<file path="config.mk">
export PLATFORM = ihp-sg13g2
export DESIGN_NAME = row_line_loader
export DESIGN_NICKNAME = d
export VERILOG_FILES = /design/src/rtl/row_line_loader_pkg.sv /design/src/rtl/row_line_loader_ascii_hex_decode.sv /design/src/rtl/row_line_loader.sv
export SDC_FILE = /design/constraint.sdc
export NUM_CORES = 1
export LEC_CHECK = 0
export BUFFER_PORTS_ARGS = -buffer_cell sg13g2_buf_2
export CORE_MARGIN = 18
export CORE_UTILIZATION = 54
export CTS_CLUSTER_SIZE = 8
export DETAILED_ROUTE_END_ITERATION = 12
export GPL_TIMING_DRIVEN = 0
export PLACE_DENSITY = 0.88
export SYNTH_ARGS = -nofsm -noshare
export SYNTH_HDL_FRONTEND = slang
export SYNTH_SLANG_ARGS = --single-unit
</file>
<file path="constraint.sdc">
create_clock -name clk_in -period 1.55 [get_ports clk_in]
set_input_delay 0.2325 -clock clk_in [delete_from_list [all_inputs] [get_ports clk_in]]
set_output_delay 0.2325 -clock clk_in [all_outputs]
set_load 0.01 [all_outputs]
</file>
<file path="src/rtl/row_line_loader_pkg.sv">
// Shared types and constants for the row-load line parser.
package row_line_loader_pkg;

   localparam int unsigned ROWS_DEFAULT          = 32;
   localparam int unsigned BYTES_PER_ROW_DEFAULT = 128;

   localparam logic [7:0] CHAR_L  = 8'h4C;
   localparam logic [7:0] CHAR_LF = 8'h0A;
   localparam logic [7:0] CHAR_CR = 8'h0D;

   typedef enum logic [2:0] {
      StIdle,
      StRowHi,
      StRowLo,
      StDataHi,
      StDataLo,
      StExpectEol,
      StDiscard
   } state_e;

endpackage

</file>
<file path="src/rtl/row_line_loader_ascii_hex_decode.sv">
// Combinational ASCII classifier: decimal digit, hex digit and nibble value.
module row_line_loader_ascii_hex_decode (
   input  logic [7:0] char_i,
   output logic       is_dec_o,
   output logic       is_hex_o,
   output logic [3:0] nibble_o
);

   always_comb begin
      is_dec_o = 1'b0;
      is_hex_o = 1'b0;
      nibble_o = 4'h0;
      if (char_i >= 8'h30 && char_i <= 8'h39) begin
         is_dec_o = 1'b1;
         is_hex_o = 1'b1;
         nibble_o = char_i[3:0];
      end else if ((char_i >= 8'h41 && char_i <= 8'h46) ||
                   (char_i >= 8'h61 && char_i <= 8'h66)) begin
         // 'A'/'a' have low nibble 1, so adding 9 yields 10..15
         is_hex_o = 1'b1;
         nibble_o = char_i[3:0] + 4'd9;
      end
   end

endmodule

</file>
<file path="src/rtl/row_line_loader.sv">
// Parses "L<dd><hex pairs>\n" lines from the UART and writes the bytes into framebuffer port A.
module row_line_loader
   import row_line_loader_pkg::*;
#(
   parameter int unsigned                ROWS          = ROWS_DEFAULT,
   parameter int unsigned                BYTES_PER_ROW = BYTES_PER_ROW_DEFAULT,
   parameter int unsigned                ADDR_WIDTH    = 12,
   parameter int unsigned                TIMEOUT_WIDTH = 20,
   parameter logic [TIMEOUT_WIDTH-1:0]   TIMEOUT_TICKS = 20'd727273
) (
   input  logic                  clk_in,
   input  logic                  reset,
   input  logic [7:0]            rx_data,
   input  logic                  rx_valid,
   output logic [ADDR_WIDTH-1:0] ram_address,
   output logic [7:0]            ram_data_out,
   output logic                  ram_write_enable,
   output logic                  ram_clk_enable,
   output logic                  line_done,
   output logic                  line_error,
   output logic                  busy,
   output logic [7:0]            num_lines_ok
);

   localparam int unsigned IdxWidth = (BYTES_PER_ROW > 1) ? $clog2(BYTES_PER_ROW) : 1;

   state_e                  state_q, state_d;
   logic [3:0]              row_hi_q, row_hi_d;
   logic [6:0]              row_q, row_d;
   logic [3:0]              nib_hi_q, nib_hi_d;
   logic [IdxWidth-1:0]     idx_q, idx_d;
   logic [TIMEOUT_WIDTH-1:0] tmo_q, tmo_d;
   logic                    we_q, we_d;
   logic [ADDR_WIDTH-1:0]   addr_q, addr_d;
   logic [7:0]              data_q, data_d;
   logic                    done_q, done_d;
   logic                    err_q, err_d;
   logic [7:0]              lines_q, lines_d;

   logic       is_dec, is_hex;
   logic [3:0] nibble;
   logic       byte_seen;
   logic [6:0] row_val;

   row_line_loader_ascii_hex_decode u_decode (
      .char_i   (rx_data),
      .is_dec_o (is_dec),
      .is_hex_o (is_hex),
      .nibble_o (nibble)
   );

   assign row_val = 7'(row_hi_q) * 7'd10 + 7'(nibble);

   always_comb begin
      state_d  = state_q;
      row_hi_d = row_hi_q;
      row_d    = row_q;
      nib_hi_d = nib_hi_q;
      idx_d    = idx_q;
      tmo_d    = tmo_q;
      we_d     = 1'b0;
      addr_d   = addr_q;
      data_d   = data_q;
      done_d   = 1'b0;
      err_d    = 1'b0;
      lines_d  = lines_q;

      // CR is transparent: it neither advances the parser nor feeds the timeout
      byte_seen = rx_valid && (rx_data != CHAR_CR);

      if (state_q == StIdle) begin
         tmo_d = '0;
      end

      if (byte_seen) begin
         tmo_d = '0;
         if (rx_data == CHAR_L) begin
            state_d = StRowHi;
            err_d   = (state_q != StIdle) && (state_q != StDiscard);
         end else if (rx_data == CHAR_LF) begin
            state_d = StIdle;
            err_d   = (state_q == StRowHi) || (state_q == StRowLo) ||
                      (state_q == StDataHi) || (state_q == StDataLo);
            if (state_q == StExpectEol) begin
               done_d  = 1'b1;
               lines_d = lines_q + 8'd1;
            end
         end else begin
            unique case (state_q)
               StIdle, StDiscard: ;
               StRowHi: begin
                  if (is_dec) begin
                     row_hi_d = nibble;
                     state_d  = StRowLo;
                  end else begin
                     state_d = StDiscard;
                     err_d   = 1'b1;
                  end
               end
               StRowLo: begin
                  if (is_dec && (32'(row_val) < ROWS)) begin
                     row_d   = row_val;
                     idx_d   = '0;
                     state_d = StDataHi;
                  end else begin
                     state_d = StDiscard;
                     err_d   = 1'b1;
                  end
               end
               StDataHi: begin
                  if (is_hex) begin
                     nib_hi_d = nibble;
                     state_d  = StDataLo;
                  end else begin
                     state_d = StDiscard;
                     err_d   = 1'b1;
                  end
               end
               StDataLo: begin
                  if (is_hex) begin
                     we_d   = 1'b1;
                     data_d = {nib_hi_q, nibble};
                     addr_d = ADDR_WIDTH'(32'(row_q) * BYTES_PER_ROW + 32'(idx_q));
                     idx_d  = idx_q + IdxWidth'(1);
                     if (idx_q == IdxWidth'(BYTES_PER_ROW - 1)) begin
                        state_d = StExpectEol;
                     end else begin
                        state_d = StDataHi;
                     end
                  end else begin
                     state_d = StDiscard;
                     err_d   = 1'b1;
                  end
               end
               StExpectEol: begin
                  state_d = StDiscard;
                  err_d   = 1'b1;
               end
               default: state_d = StIdle;
            endcase
         end
      end else if (state_q != StIdle) begin
         if (tmo_q == TIMEOUT_TICKS - TIMEOUT_WIDTH'(1)) begin
            state_d = StIdle;
            tmo_d   = '0;
            err_d   = (state_q != StDiscard);
         end else begin
            tmo_d = tmo_q + TIMEOUT_WIDTH'(1);
         end
      end
   end

   always_ff @(posedge clk_in) begin
      if (!reset) begin
         state_q  <= StIdle;
         row_hi_q <= '0;
         row_q    <= '0;
         nib_hi_q <= '0;
         idx_q    <= '0;
         tmo_q    <= '0;
         we_q     <= 1'b0;
         addr_q   <= '0;
         data_q   <= '0;
         done_q   <= 1'b0;
         err_q    <= 1'b0;
         lines_q  <= '0;
      end else begin
         state_q  <= state_d;
         row_hi_q <= row_hi_d;
         row_q    <= row_d;
         nib_hi_q <= nib_hi_d;
         idx_q    <= idx_d;
         tmo_q    <= tmo_d;
         we_q     <= we_d;
         addr_q   <= addr_d;
         data_q   <= data_d;
         done_q   <= done_d;
         err_q    <= err_d;
         lines_q  <= lines_d;
      end
   end

   assign ram_address      = addr_q;
   assign ram_data_out     = data_q;
   assign ram_write_enable = we_q;
   assign ram_clk_enable   = we_q;
   assign line_done        = done_q;
   assign line_error       = err_q;
   assign busy             = (state_q != StIdle);
   assign num_lines_ok     = lines_q;

endmodule
</file>
==> metrics, run 1 <==
status=finished with violations; failing checks=max-fanout violations, negative setup slack; Wirelength per Cell=23.4 µm; Pre-antenna DRT Iters=4; register area share after synthesis=0.469; pin count of the biggest net entering global routing=17; CTS root buf=buf_4; Ports=44; Leak=327 nW; flops & latches, synth=74; DRT Wirelength=15800 µm; startpoint types=register; crit end category=register; ratio of cells with drive above 1 in the final layout=0.165; Worst-Skew Late Latency=0.33 ns; Rows=31; Die ar.=24200 µm²; cell accounting for the most synthesized area=dfrbpq_1; Post-Synthesis Cells=487; Port Buffers=40; ys flop type=dfrbpq_1; Final WS setup=-0.0821 ns; RePlAce Congestion=0.470; first-pass GRT wire length=24200 µm; TAP cells=0; cell count after placement=620; vias in the first global route=3749; number of diodes=0; CP arrival=1.84 ns; final clock skew=0.00728 ns; Core Area=13900 µm²; final cell count without fillers=677; worst hold margin=0.178 ns; yosys warns=1; H-tree depth=4; die width=156 µm; GRT overflow=0; total track usage=0.0873; Avg Cell Area, Syn=15.9 µm²; Antenna Nets Post-Route=0; final net count=684; worst path required time=1.76 ns; CTS clock-pin slew for the worst setup and hold paths=0.04 ns; Fin. Hold Viols=0; pins over their fanout limit=1; Cell variety after synth=36; via/cell ratio=5.84; P&R area growth vs syn=25.2%; most numerous cell in the Yosys netlist=dfrbpq_1; number of CTS-inserted buffers=17; CTS max path bufs=2; top cells by count, synth=74 x dfrbpq_1, 60 x nor2_1, 30 x and2_1, 30 x nand2_1, 28 x a21oi_1; Netlist Area Pre-Place=7730 µm²; crit-path max FO=5; VDD IR max=9340 µV; Worst Hold Class=input pin to register; DRC violations left=0; Die Y=156 µm; pre-CTS setup slack=-0.836 ns; total power=4.04 mW; RSZ-0062 raised after global routing=true; 1st-iter DRT viols=403; CTS tree=done; fmax=0.613 GHz; PwrDens=418 nW/µm²; measured slew at the worst slew-check pin=0.344 ns; Rel. slew slack=0.863; Crit Path Class=register to register; HPWL Detailed=11300 µm; initial core utilization=0.554; fin. max-slew vios=0; top area cells in the synthesized netlist=dfrbpq_1 47%, nor2_1 5.6%, mux2_1 4.9%, and2_1 3.5%, xnor2_1 3.4%; Final Cycle Share=1.05; Vias=3952; antenna violations before repair=0; share of the synthesized area in the top cell type=0.469; Final setup viols=4; Sink Count=74; min cycle time layout=1.63 ns; MaxCap Viol Count=0
what timing repair did:
action / 4_1_cts / 5_1_grt
hold buffers: 0 / 0
resized for setup: 15 / 24
pin swaps: 7 / 18
setup endpoints to repair: 39 / 39
setup buffers: 10 / 29
worst max-delay path, stage by stage, from the launching register on:
cell	delay (ns)
dfrbpq_2	0.20
and4_2	0.20
nand4_1	0.19
nor3_2	0.18
and4_1	0.21
buf_8	0.09
nand4_1	0.12
or2_1	0.15
xnor2_1	0.11
nor2_2	0.05
layout by cell type (no fill, tap or decap), drive strengths merged, types with 5 or more instances in the layout:
master  synthesis  final
buf            40    151
tiehi           1     74
dfrbpq         74     74
nor2           62     62
nand2          30     30
and2           30     30
a21oi          29     29
inv            22     28
o21ai          23     23
mux2           21     21
nand3          20     20
xnor2          18     18
nor3           17     17
or2            15     15
nor2b          15     15
xor2           14     14
nand4          12     12
and4            6      6
a21o            6      6
nand2b          5      5
and3            5      5
nor4            5      5
metal layers:
layer,GRT usage,wire [µm],vias to the layer above
Metal1,-,-,1999
Metal2,0.245,9060,1756
Metal5,0,1,-
Metal3,0.115,5790,195
Metal4,0.00552,975,2
sequential cells by signal, indices dropped and copies added (netlist names):
name / cells
ram_clk_enable: 1
line_done: 1
tmo_q: 20
line_error: 1
num_lines_ok: 8
idx_q: 7
row_q: 5
ram_address: 12
row_hi_q: 4
state_q: 3
nib_hi_q: 4
ram_data_out: 8
power by group:
part	switching, mW	internal, mW	total [mW]
Combinational	0.0863	0.0426	0.129
Clock	0.543	0.788	1.33
Sequential	0.0000982	2.58	2.58
Total	0.629	3.41	4.04
through the flow:
| stage | cell area, µm² | utilization | TNS (ns) |
|---|---|---|---|
| after floorplan | 8360 | - | -0.277 |
| after global placement | 8720 | 0.625 | -6.68 |
| after detailed placement | 8870 | 0.636 | -24.29 |
| after CTS | 9410 | 0.675 | 0 |
| after global routing | 9670 | 0.693 | -0.575 |
| final | 9670 | 0.693 | -0.152 |
final timing paths:
kind         slack, ns              to  cells past startpoint      startpoint
max reg2reg      -0.08       tmo_q[19]                      9        tmo_q[1]
min reg2reg       0.31  ram_address[5]                      2  ram_address[5]
min               0.18     row_hi_q[0]                      5      rx_data[0]
max              -0.08       tmo_q[19]                      9        tmo_q[1]
cell families after synthesis:
| kind of cell | count (synthesis) | share of synthesized area |
|---|---|---|
| compound gates | 65 | 0.0834 |
| xor+xnor | 32 | 0.0601 |
| buf+inv | 62 | 0.0658 |
| flops | 74 | 0.469 |
| mux | 21 | 0.0493 |
| other cells | 1 | 0.000939 |
| simple gates | 232 | 0.271 |
final cells by class:
type	instances	area (µm²)
Clock buffer	17	392
Buffer	35	437
Sequential cell	74	3630
Clock inverter	6	32.7
Fill cell	642	4280
Tie cell	74	537
Multi-Input combinational cell	350	3640
Timing Repair Buffer	99	880
Inverter	22	122
(Power assumes the default switching activity.)
==> inputs of run 2 (changes only) <==
Settings changed: CORE_UTILIZATION 54 to 45, PLACE_DENSITY 0.88 to 0.77, SKIP_LAST_GASP set to 1.
==> run 2 against run 1 <==
  * The flow still finishes with violations (max-fanout violations, negative setup slack)
  * Clock-buffer cell count did not move
  * Sequential cell count did not move
  * Register-to-register slack improved by 0.05 ns
  * Non-clock buffer count rose by 1
  * Via count fell by 4.6%
  * Critical path depth did not move
  * Clock skew barely moved
  * Setup slack improved by 0.055 ns
  * Largest cell class unchanged
==> metrics, run 2 (same netlist as run 1, synthesis figures left out) <==
setup_tns=-0.0364 ns (+0.116 ns); # hold bufs at CTS=0 (unchanged); final net count=685 (+0.15%); Ports=44 (unchanged); Sink Count=74 (unchanged); fin util=0.577 (-0.117); Rel. slew slack=0.881 (+0.0179); Worst-Skew Late Latency=0.34 ns (about the same); Vias=3771 (-4.6%); min cycle time layout=1.58 ns (-0.0546 ns); fin. max-slew vios=0 (unchanged); antenna violations before repair=0 (unchanged); power share of the combinational group=0.030 (-0.002); Die Y=167 µm (+7.3%); Fill cells=899 (+40%); Clk pwr share=0.329 (about the same); PwrDens=417 nW/µm² (-0.34%); worst path required time=1.77 ns (about the same); Worst path slowest cell=dfrbpq_2; area occupied by multi-input gates=3630 µm² (-0.15%); MaxCap Viol Count=0 (unchanged); TAP cells=0 (unchanged); CTS max path bufs=2 (unchanged); Critical Path, Cell by Cell=and4_2 -> nand4_1 -> nor3_2 -> and4_1 -> buf_8 -> nand4_1 -> or2_1 -> xnor2_1 -> nor2_2; FF+latch area=3630 µm² (unchanged); sw power=0.619 mW (-1.7%); via/cell ratio=5.56 (-4.7%); Die ar.=27900 µm² (+15%); Final WS setup=-0.0275 ns (+0.0546 ns); ratio of cells with drive above 1 in the final layout=0.162 (-0.00319); Leak=499 nW (+53%); Crit Path Class=register to register; register share of total power=0.641 (+0.002); commonest non-fill, non-tap cells in the layout=74 x tiehi, 71 x dfrbpq_1, 66 x buf_1; number of CTS-inserted buffers=17 (unchanged); VDD IR max=5620 µV (-40%); Port Buffers=40 (unchanged); RSZ-0062 raised after global routing=true; status=finished with violations; Pre-antenna DRT Iters=4 (unchanged); Worst Hold Class=input pin to register; failing checks=max-fanout violations, negative setup slack; Core Area=16800 µm² (+20%); P_int=3.41 mW (about the same); max FFs per register=20 (unchanged); placed cell area=8870 µm² (unchanged); Max stage delay on crit path=0.21 ns (about the same); DRT Wirelength=15000 µm (-5.3%); die width=167 µm (+7.3%); CTS tree=done; Worst path most repeated cell=nand4_1; total track usage=0.0737 (-0.0136); Design Area, Final=9670 µm² (about the same); Most flops, register=tmo_q; P&R area growth vs syn=25.2% (about the same); most common cell after layout, fill and taps aside=tiehi; Rows=34 (+9.7%); measured slew at the worst slew-check pin=0.299 ns (-0.0450 ns); CP arrival=1.79 ns (-0.05 ns); H-tree depth=4 (unchanged); vias in the first global route=3714 (-0.93%); startpoint types=register; Fin. Hold Viols=0 (unchanged); Final setup viols=2 (-2); pin count of the biggest net entering global routing=17 (unchanged); number of diodes=0 (unchanged); HPWL Detailed=11200 µm (-1.6%); total power=4.03 mW (-0.30%); Sw Share=0.154 (-0.00216); initial core utilization=0.460 (-0.0934); final clock skew=0.00764 ns (+0.000357 ns); DRC violations left=0 (unchanged); Antenna Nets Post-Route=0 (unchanged); R2R Setup Slk=-0.03 ns (+0.05 ns); 1st-iter DRT viols=158 (-61%); pins over their fanout limit=1 (unchanged); Final Cycle Share=1.02 (-0.0352); GRT overflow=0 (unchanged); first-pass GRT wire length=23700 µm (-2.3%); Wirelength per Cell=22.1 µm (-5.4%); crit-path max FO=6 (+1); crit end category=register; RePlAce Congestion=0.471 (+0.32%); CTS clock-pin slew for the worst setup and hold paths=0.03 ns (about the same); CTS root buf=buf_4; fmax=0.634 GHz (+3.5%)
[run 2: cell types whose count changed in the layout (fill, tap and decap cells not counted), sizes merged]
cell  change
buf       +1
[run 2: path summary, 6_finish.rpt]
check / startpoint / endpoint / depth (start not counted)
worst max-delay path: tmo_q[0] / tmo_q[19] / 9
worst min register to register: tmo_q[0] / tmo_q[0] / 1
worst min-delay path: rx_data[0] / row_hi_q[0] / 5
worst max register to register: tmo_q[0] / tmo_q[19] / 9
[run 2: layer usage]
metal | GRT usage | wire length, µm
Metal2 | 0.203 | 8370
Metal3 | 0.104 | 5890
Metal4 | 0.000163 | 730
Metal5 | 0 | 0
[run 2: timing repair]
| action | in CTS | in global routing |
|---|---|---|
| pin swaps | 7 | 17 |
| setup buffers | 20 | 24 |
| endpoints found under the setup margin | 38 | 45 |
| resized for setup | 18 | 21 |
[run 2: area by class of cell]
cell class	instances	share of cell area
Tie cell	74	0.0555
Buffer	34	0.0454
Sequential cell	74	0.375
Multi-Input combinational cell	350	0.376
Timing Repair Buffer	101	0.0913
Inverter	22	0.0129
Clock inverter	6	0.00338
Clock buffer	17	0.0405
[run 2: through the flow]
stage / setup slack [ns] / std cells / hold slack [ns]
global route: -0.132 / 678 / 0.176
finish: -0.0275 / 678 / 0.164
global placement: -0.308 / 600 / 0.291
CTS: 0.00174 / 663 / 0.159
detailed placement: -0.810 / 620 / 0.299
floorplan: -0.0386 / 560 / 0.289
[run 2: power groups by stage]
stage | Clock [mW] | Sequential, mW | Combinational [mW]
3_5_place_dp | 0 | 2.61 | 0.114
2_1_floorplan | 0 | 2.61 | 0.0782
4_1_cts | 1.35 | 2.58 | 0.116
5_1_grt | 1.42 | 2.58 | 0.138
3_3_place_gp | 0 | 2.61 | 0.106
6_report | 1.33 | 2.58 | 0.123
[run 2: critical path, delay by kind of cell, from the launching register on]
family                    cells  cell delay (ns)
and+or+nand+nor               7             1.06
DFF                           1             0.21
xor gates and xnor gates      1             0.10
buffers and inverters         1             0.08
==> inputs of run 3 (changes only) <==
Settings changed: SYNTH_HIERARCHICAL set to 1.
==> run 3 against run 2 <==
  * The flow still finishes with violations (max-fanout violations, negative setup slack)
  * Power up 0.47%
  * Die area rose by 1.5%
  * First-iteration DRC count grew 99%
  * Synthesized cell count is 5.1% higher
  * Maximum frequency decreased by 8.1%
  * Clock power is essentially flat
  * Clock skew grew 0.0017 ns
  * Combinational power grew 33%
  * Area after synthesis grew 1.9%
  * Sequential power is essentially flat
  * Highest routed layer is now Metal5
==> metrics, run 3 <==
status=finished with violations; failing checks=max-fanout violations, negative setup slack; P&R area growth vs syn=26.9%; number of CTS-inserted buffers=17 (unchanged); CP arrival=1.92 ns (+0.13 ns); pins over their fanout limit=1 (unchanged); H-tree depth=4 (unchanged); DRT Wirelength=15600 µm (+3.7%); startpoint types=input pin; # hold bufs at CTS=0 (unchanged); 1st-iter DRT viols=315 (+99%); Sink Count=74 (unchanged); top area cells in the synthesized netlist=dfrbpq_1 46%, nand2_1 6.9%, a21oi_1 5.1%, nor2_1 4.5%, xnor2_1 3.5%; max FFs per register=20 (unchanged); Antenna Nets Post-Route=0 (unchanged); most numerous cell in the Yosys netlist=nand2_1; Fill cells=921 (+2.4%); initial core utilization=0.464 (+0.00385); pin count of the biggest net entering global routing=17 (unchanged); capturing point of the worst reg2reg path=state_q[0]; Leak=486 nW (-2.6%); Netlist Area Pre-Place=7880 µm² (+1.9%); MaxCap Viol Count=0 (unchanged); top cells by count, synth=75 x nand2_1, 74 x dfrbpq_1, 49 x nor2_1, 44 x a21oi_1, 24 x o21ai_1; ratio of cells with drive above 1 in the final layout=0.156 (-0.00582); fmax=0.583 GHz (-8.1%); Final setup viols=15 (+13); die width=168 µm (+0.76%); Wirelength per Cell=21.7 µm (-1.8%); Die ar.=28300 µm² (+1.5%); CTS clock-pin slew for the worst setup and hold paths=0.03 ns (about the same); fin. max-slew vios=0 (unchanged); Cell variety after synth=33 (-8.3%); HPWL Detailed=11300 µm (+1.4%); pre-CTS setup slack=-1.06 ns (-0.249 ns); Post-Synthesis Cells=512 (+5.1%); total power=4.05 mW (+0.47%); Final Cycle Share=1.11 (+0.0895); flops & latches, synth=74 (unchanged); RePlAce Congestion=0.499 (+5.9%); Rel. slew slack=0.854 (-0.0269); R2R Path Start=row_hi_q[2]; Worst Hold Endpoint=idx_q[0]; Sw Share=0.153 (-0.000825); number of diodes=0 (unchanged); crit path from=rx_data[7]; register area share after synthesis=0.460 (-0.00897); Port Buffers=41 (+2.5%); power share of the combinational group=0.040 (+0.010); R2R Setup Slk=0 ns (+0.03 ns); antenna violations before repair=0 (unchanged); via/cell ratio=5.82 (+4.7%); crit-path max FO=6 (unchanged); Ports=44 (unchanged); most common cell after layout, fill and taps aside=nand2_1; ys flop type=dfrbpq_1; CTS root buf=buf_4; min cycle time layout=1.72 ns (+0.139 ns); startpoint of the worst hold path=reset; CTS tree=done; TAP cells=0 (unchanged); CTS max path bufs=2 (unchanged); VDD IR max=6420 µV (+14%); total track usage=0.0762 (+0.00244); yosys warns=4 (+3); Core Area=17000 µm² (+1.1%); final cell count without fillers=716 (+5.6%); first-pass GRT wire length=25300 µm (+6.7%); Pre-antenna DRT Iters=5 (+1); Worst Hold Class=input pin to register; Crit Path Class=input pin to register; Die Y=168 µm (+0.76%); cell count after placement=652 (+5.2%); Final WS setup=-0.166 ns (-0.139 ns); crit end category=register; Worst-Skew Late Latency=0.34 ns (about the same); measured slew at the worst slew-check pin=0.366 ns (+0.0674 ns); Worst R2R Path Depth=10 (+1); Avg Cell Area, Syn=15.4 µm² (-3.0%); GRT overflow=0 (unchanged); cell accounting for the most synthesized area=dfrbpq_1; final clock skew=0.00936 ns (+0.00172 ns); commonest non-fill, non-tap cells in the layout=75 x nand2_1, 74 x dfrbpq_1, 74 x tiehi; vias in the first global route=4070 (+9.6%); share of the synthesized area in the top cell type=0.460 (-0.00897); Clk pwr share=0.322 (-0.007); final net count=723 (+5.5%); Vias=4168 (+11%); hold depth=3 (-2); RSZ-0062 raised after global routing=true; Fin. Hold Viols=0 (unchanged); P_int=3.43 mW (+0.57%); register share of total power=0.638 (-0.003); sw power=0.618 mW (about the same); PwrDens=405 nW/µm² (-2.7%); Rows=34 (unchanged); Most flops, register=tmo_q; worst path required time=1.76 ns (about the same); DRC violations left=0 (unchanged)
run 3: routing by layer:
metal / wire [µm] / global-route usage / up-vias
Metal3: 6080 / 0.107 / 191
Metal2: 8440 / 0.208 / 1843
Metal5: 48 / 0 / -
Metal1: - / - / 2130
Metal4: 990 / 0.00274 / 4
run 3: worst max-delay path, cell delays in order:
cell      delay [ns]
buf_8           0.06
nor4_2          0.15
buf_2           0.15
buf_1           0.08
nand4_1         0.08
o21ai_1         0.10
buf_8           0.12
buf_16          0.07
a21oi_2         0.05
a221oi_1        0.22
o21ai_1         0.09
a221oi_1        0.17
buf_2           0.13
buf_1           0.08
nor4_2          0.04
nor3_2          0.09
run 3: repair_timing:
item / 4_1_cts / 5_1_grt
hold endpoints to repair: 0 / 0
resized for setup: 31 / 11
setup buffers: 33 / 15
pin swaps: 27 / 17
setup endpoints to repair: 35 / 43
run 3: worst max path at each step:
stage	end	depth (start not counted)
after CTS	idx_q[6]	17
after global routing	idx_q[5]	14
after detailed placement	idx_q[6]	15
after global placement	idx_q[5]	12
final	idx_q[1]	16
after floorplan	idx_q[5]	10
run 3: cell type report:
type | instances | area (µm²) | share of cell area
Multi-Input combinational cell | 376 | 3790 | 0.379
Sequential cell | 74 | 3630 | 0.363
Timing Repair Buffer | 108 | 1050 | 0.105
Tie cell | 74 | 537 | 0.0537
Buffer | 38 | 425 | 0.0425
Clock buffer | 17 | 392 | 0.0392
Inverter | 23 | 143 | 0.0143
Clock inverter | 6 | 32.7 | 0.00327
run 3: power groups by stage:
stage / registers (mW) / logic, mW / clock network [mW]
detailed placement: 2.61 / 0.127 / 0
global route: 2.58 / 0.182 / 1.41
global placement: 2.61 / 0.114 / 0
CTS: 2.58 / 0.153 / 1.34
floorplan: 2.61 / 0.0822 / 0
finish: 2.58 / 0.164 / 1.30
run 3: cells by family (layout without fill, tap and decap cells):
kind of cell / Yosys count / count (layout) / synth area share
other: 1 / 74 / 0.000921
flip-flops: 74 / 74 / 0.460
buffers and inverters: 61 / 192 / 0.0698
XOR/XNOR: 35 / 35 / 0.0645
multiplexers: 10 / 10 / 0.0230
AND/OR/NAND/NOR: 244 / 244 / 0.271
AO/OA/AOI/OAI: 87 / 87 / 0.110
run 3: metrics by stage:
step           utilization  TNS [ns]  hold slack [ns]  cell area [µm²]
6_report             0.589     -2.12            0.146             9990
3_5_place_dp         0.529    -25.70            0.287             8980
5_1_grt              0.589     -3.90            0.113             9990
3_3_place_gp         0.518    -12.95            0.287             8790
2_1_floorplan            -     -3.48            0.270             8420
4_1_cts              0.582     -1.36            0.131             9870
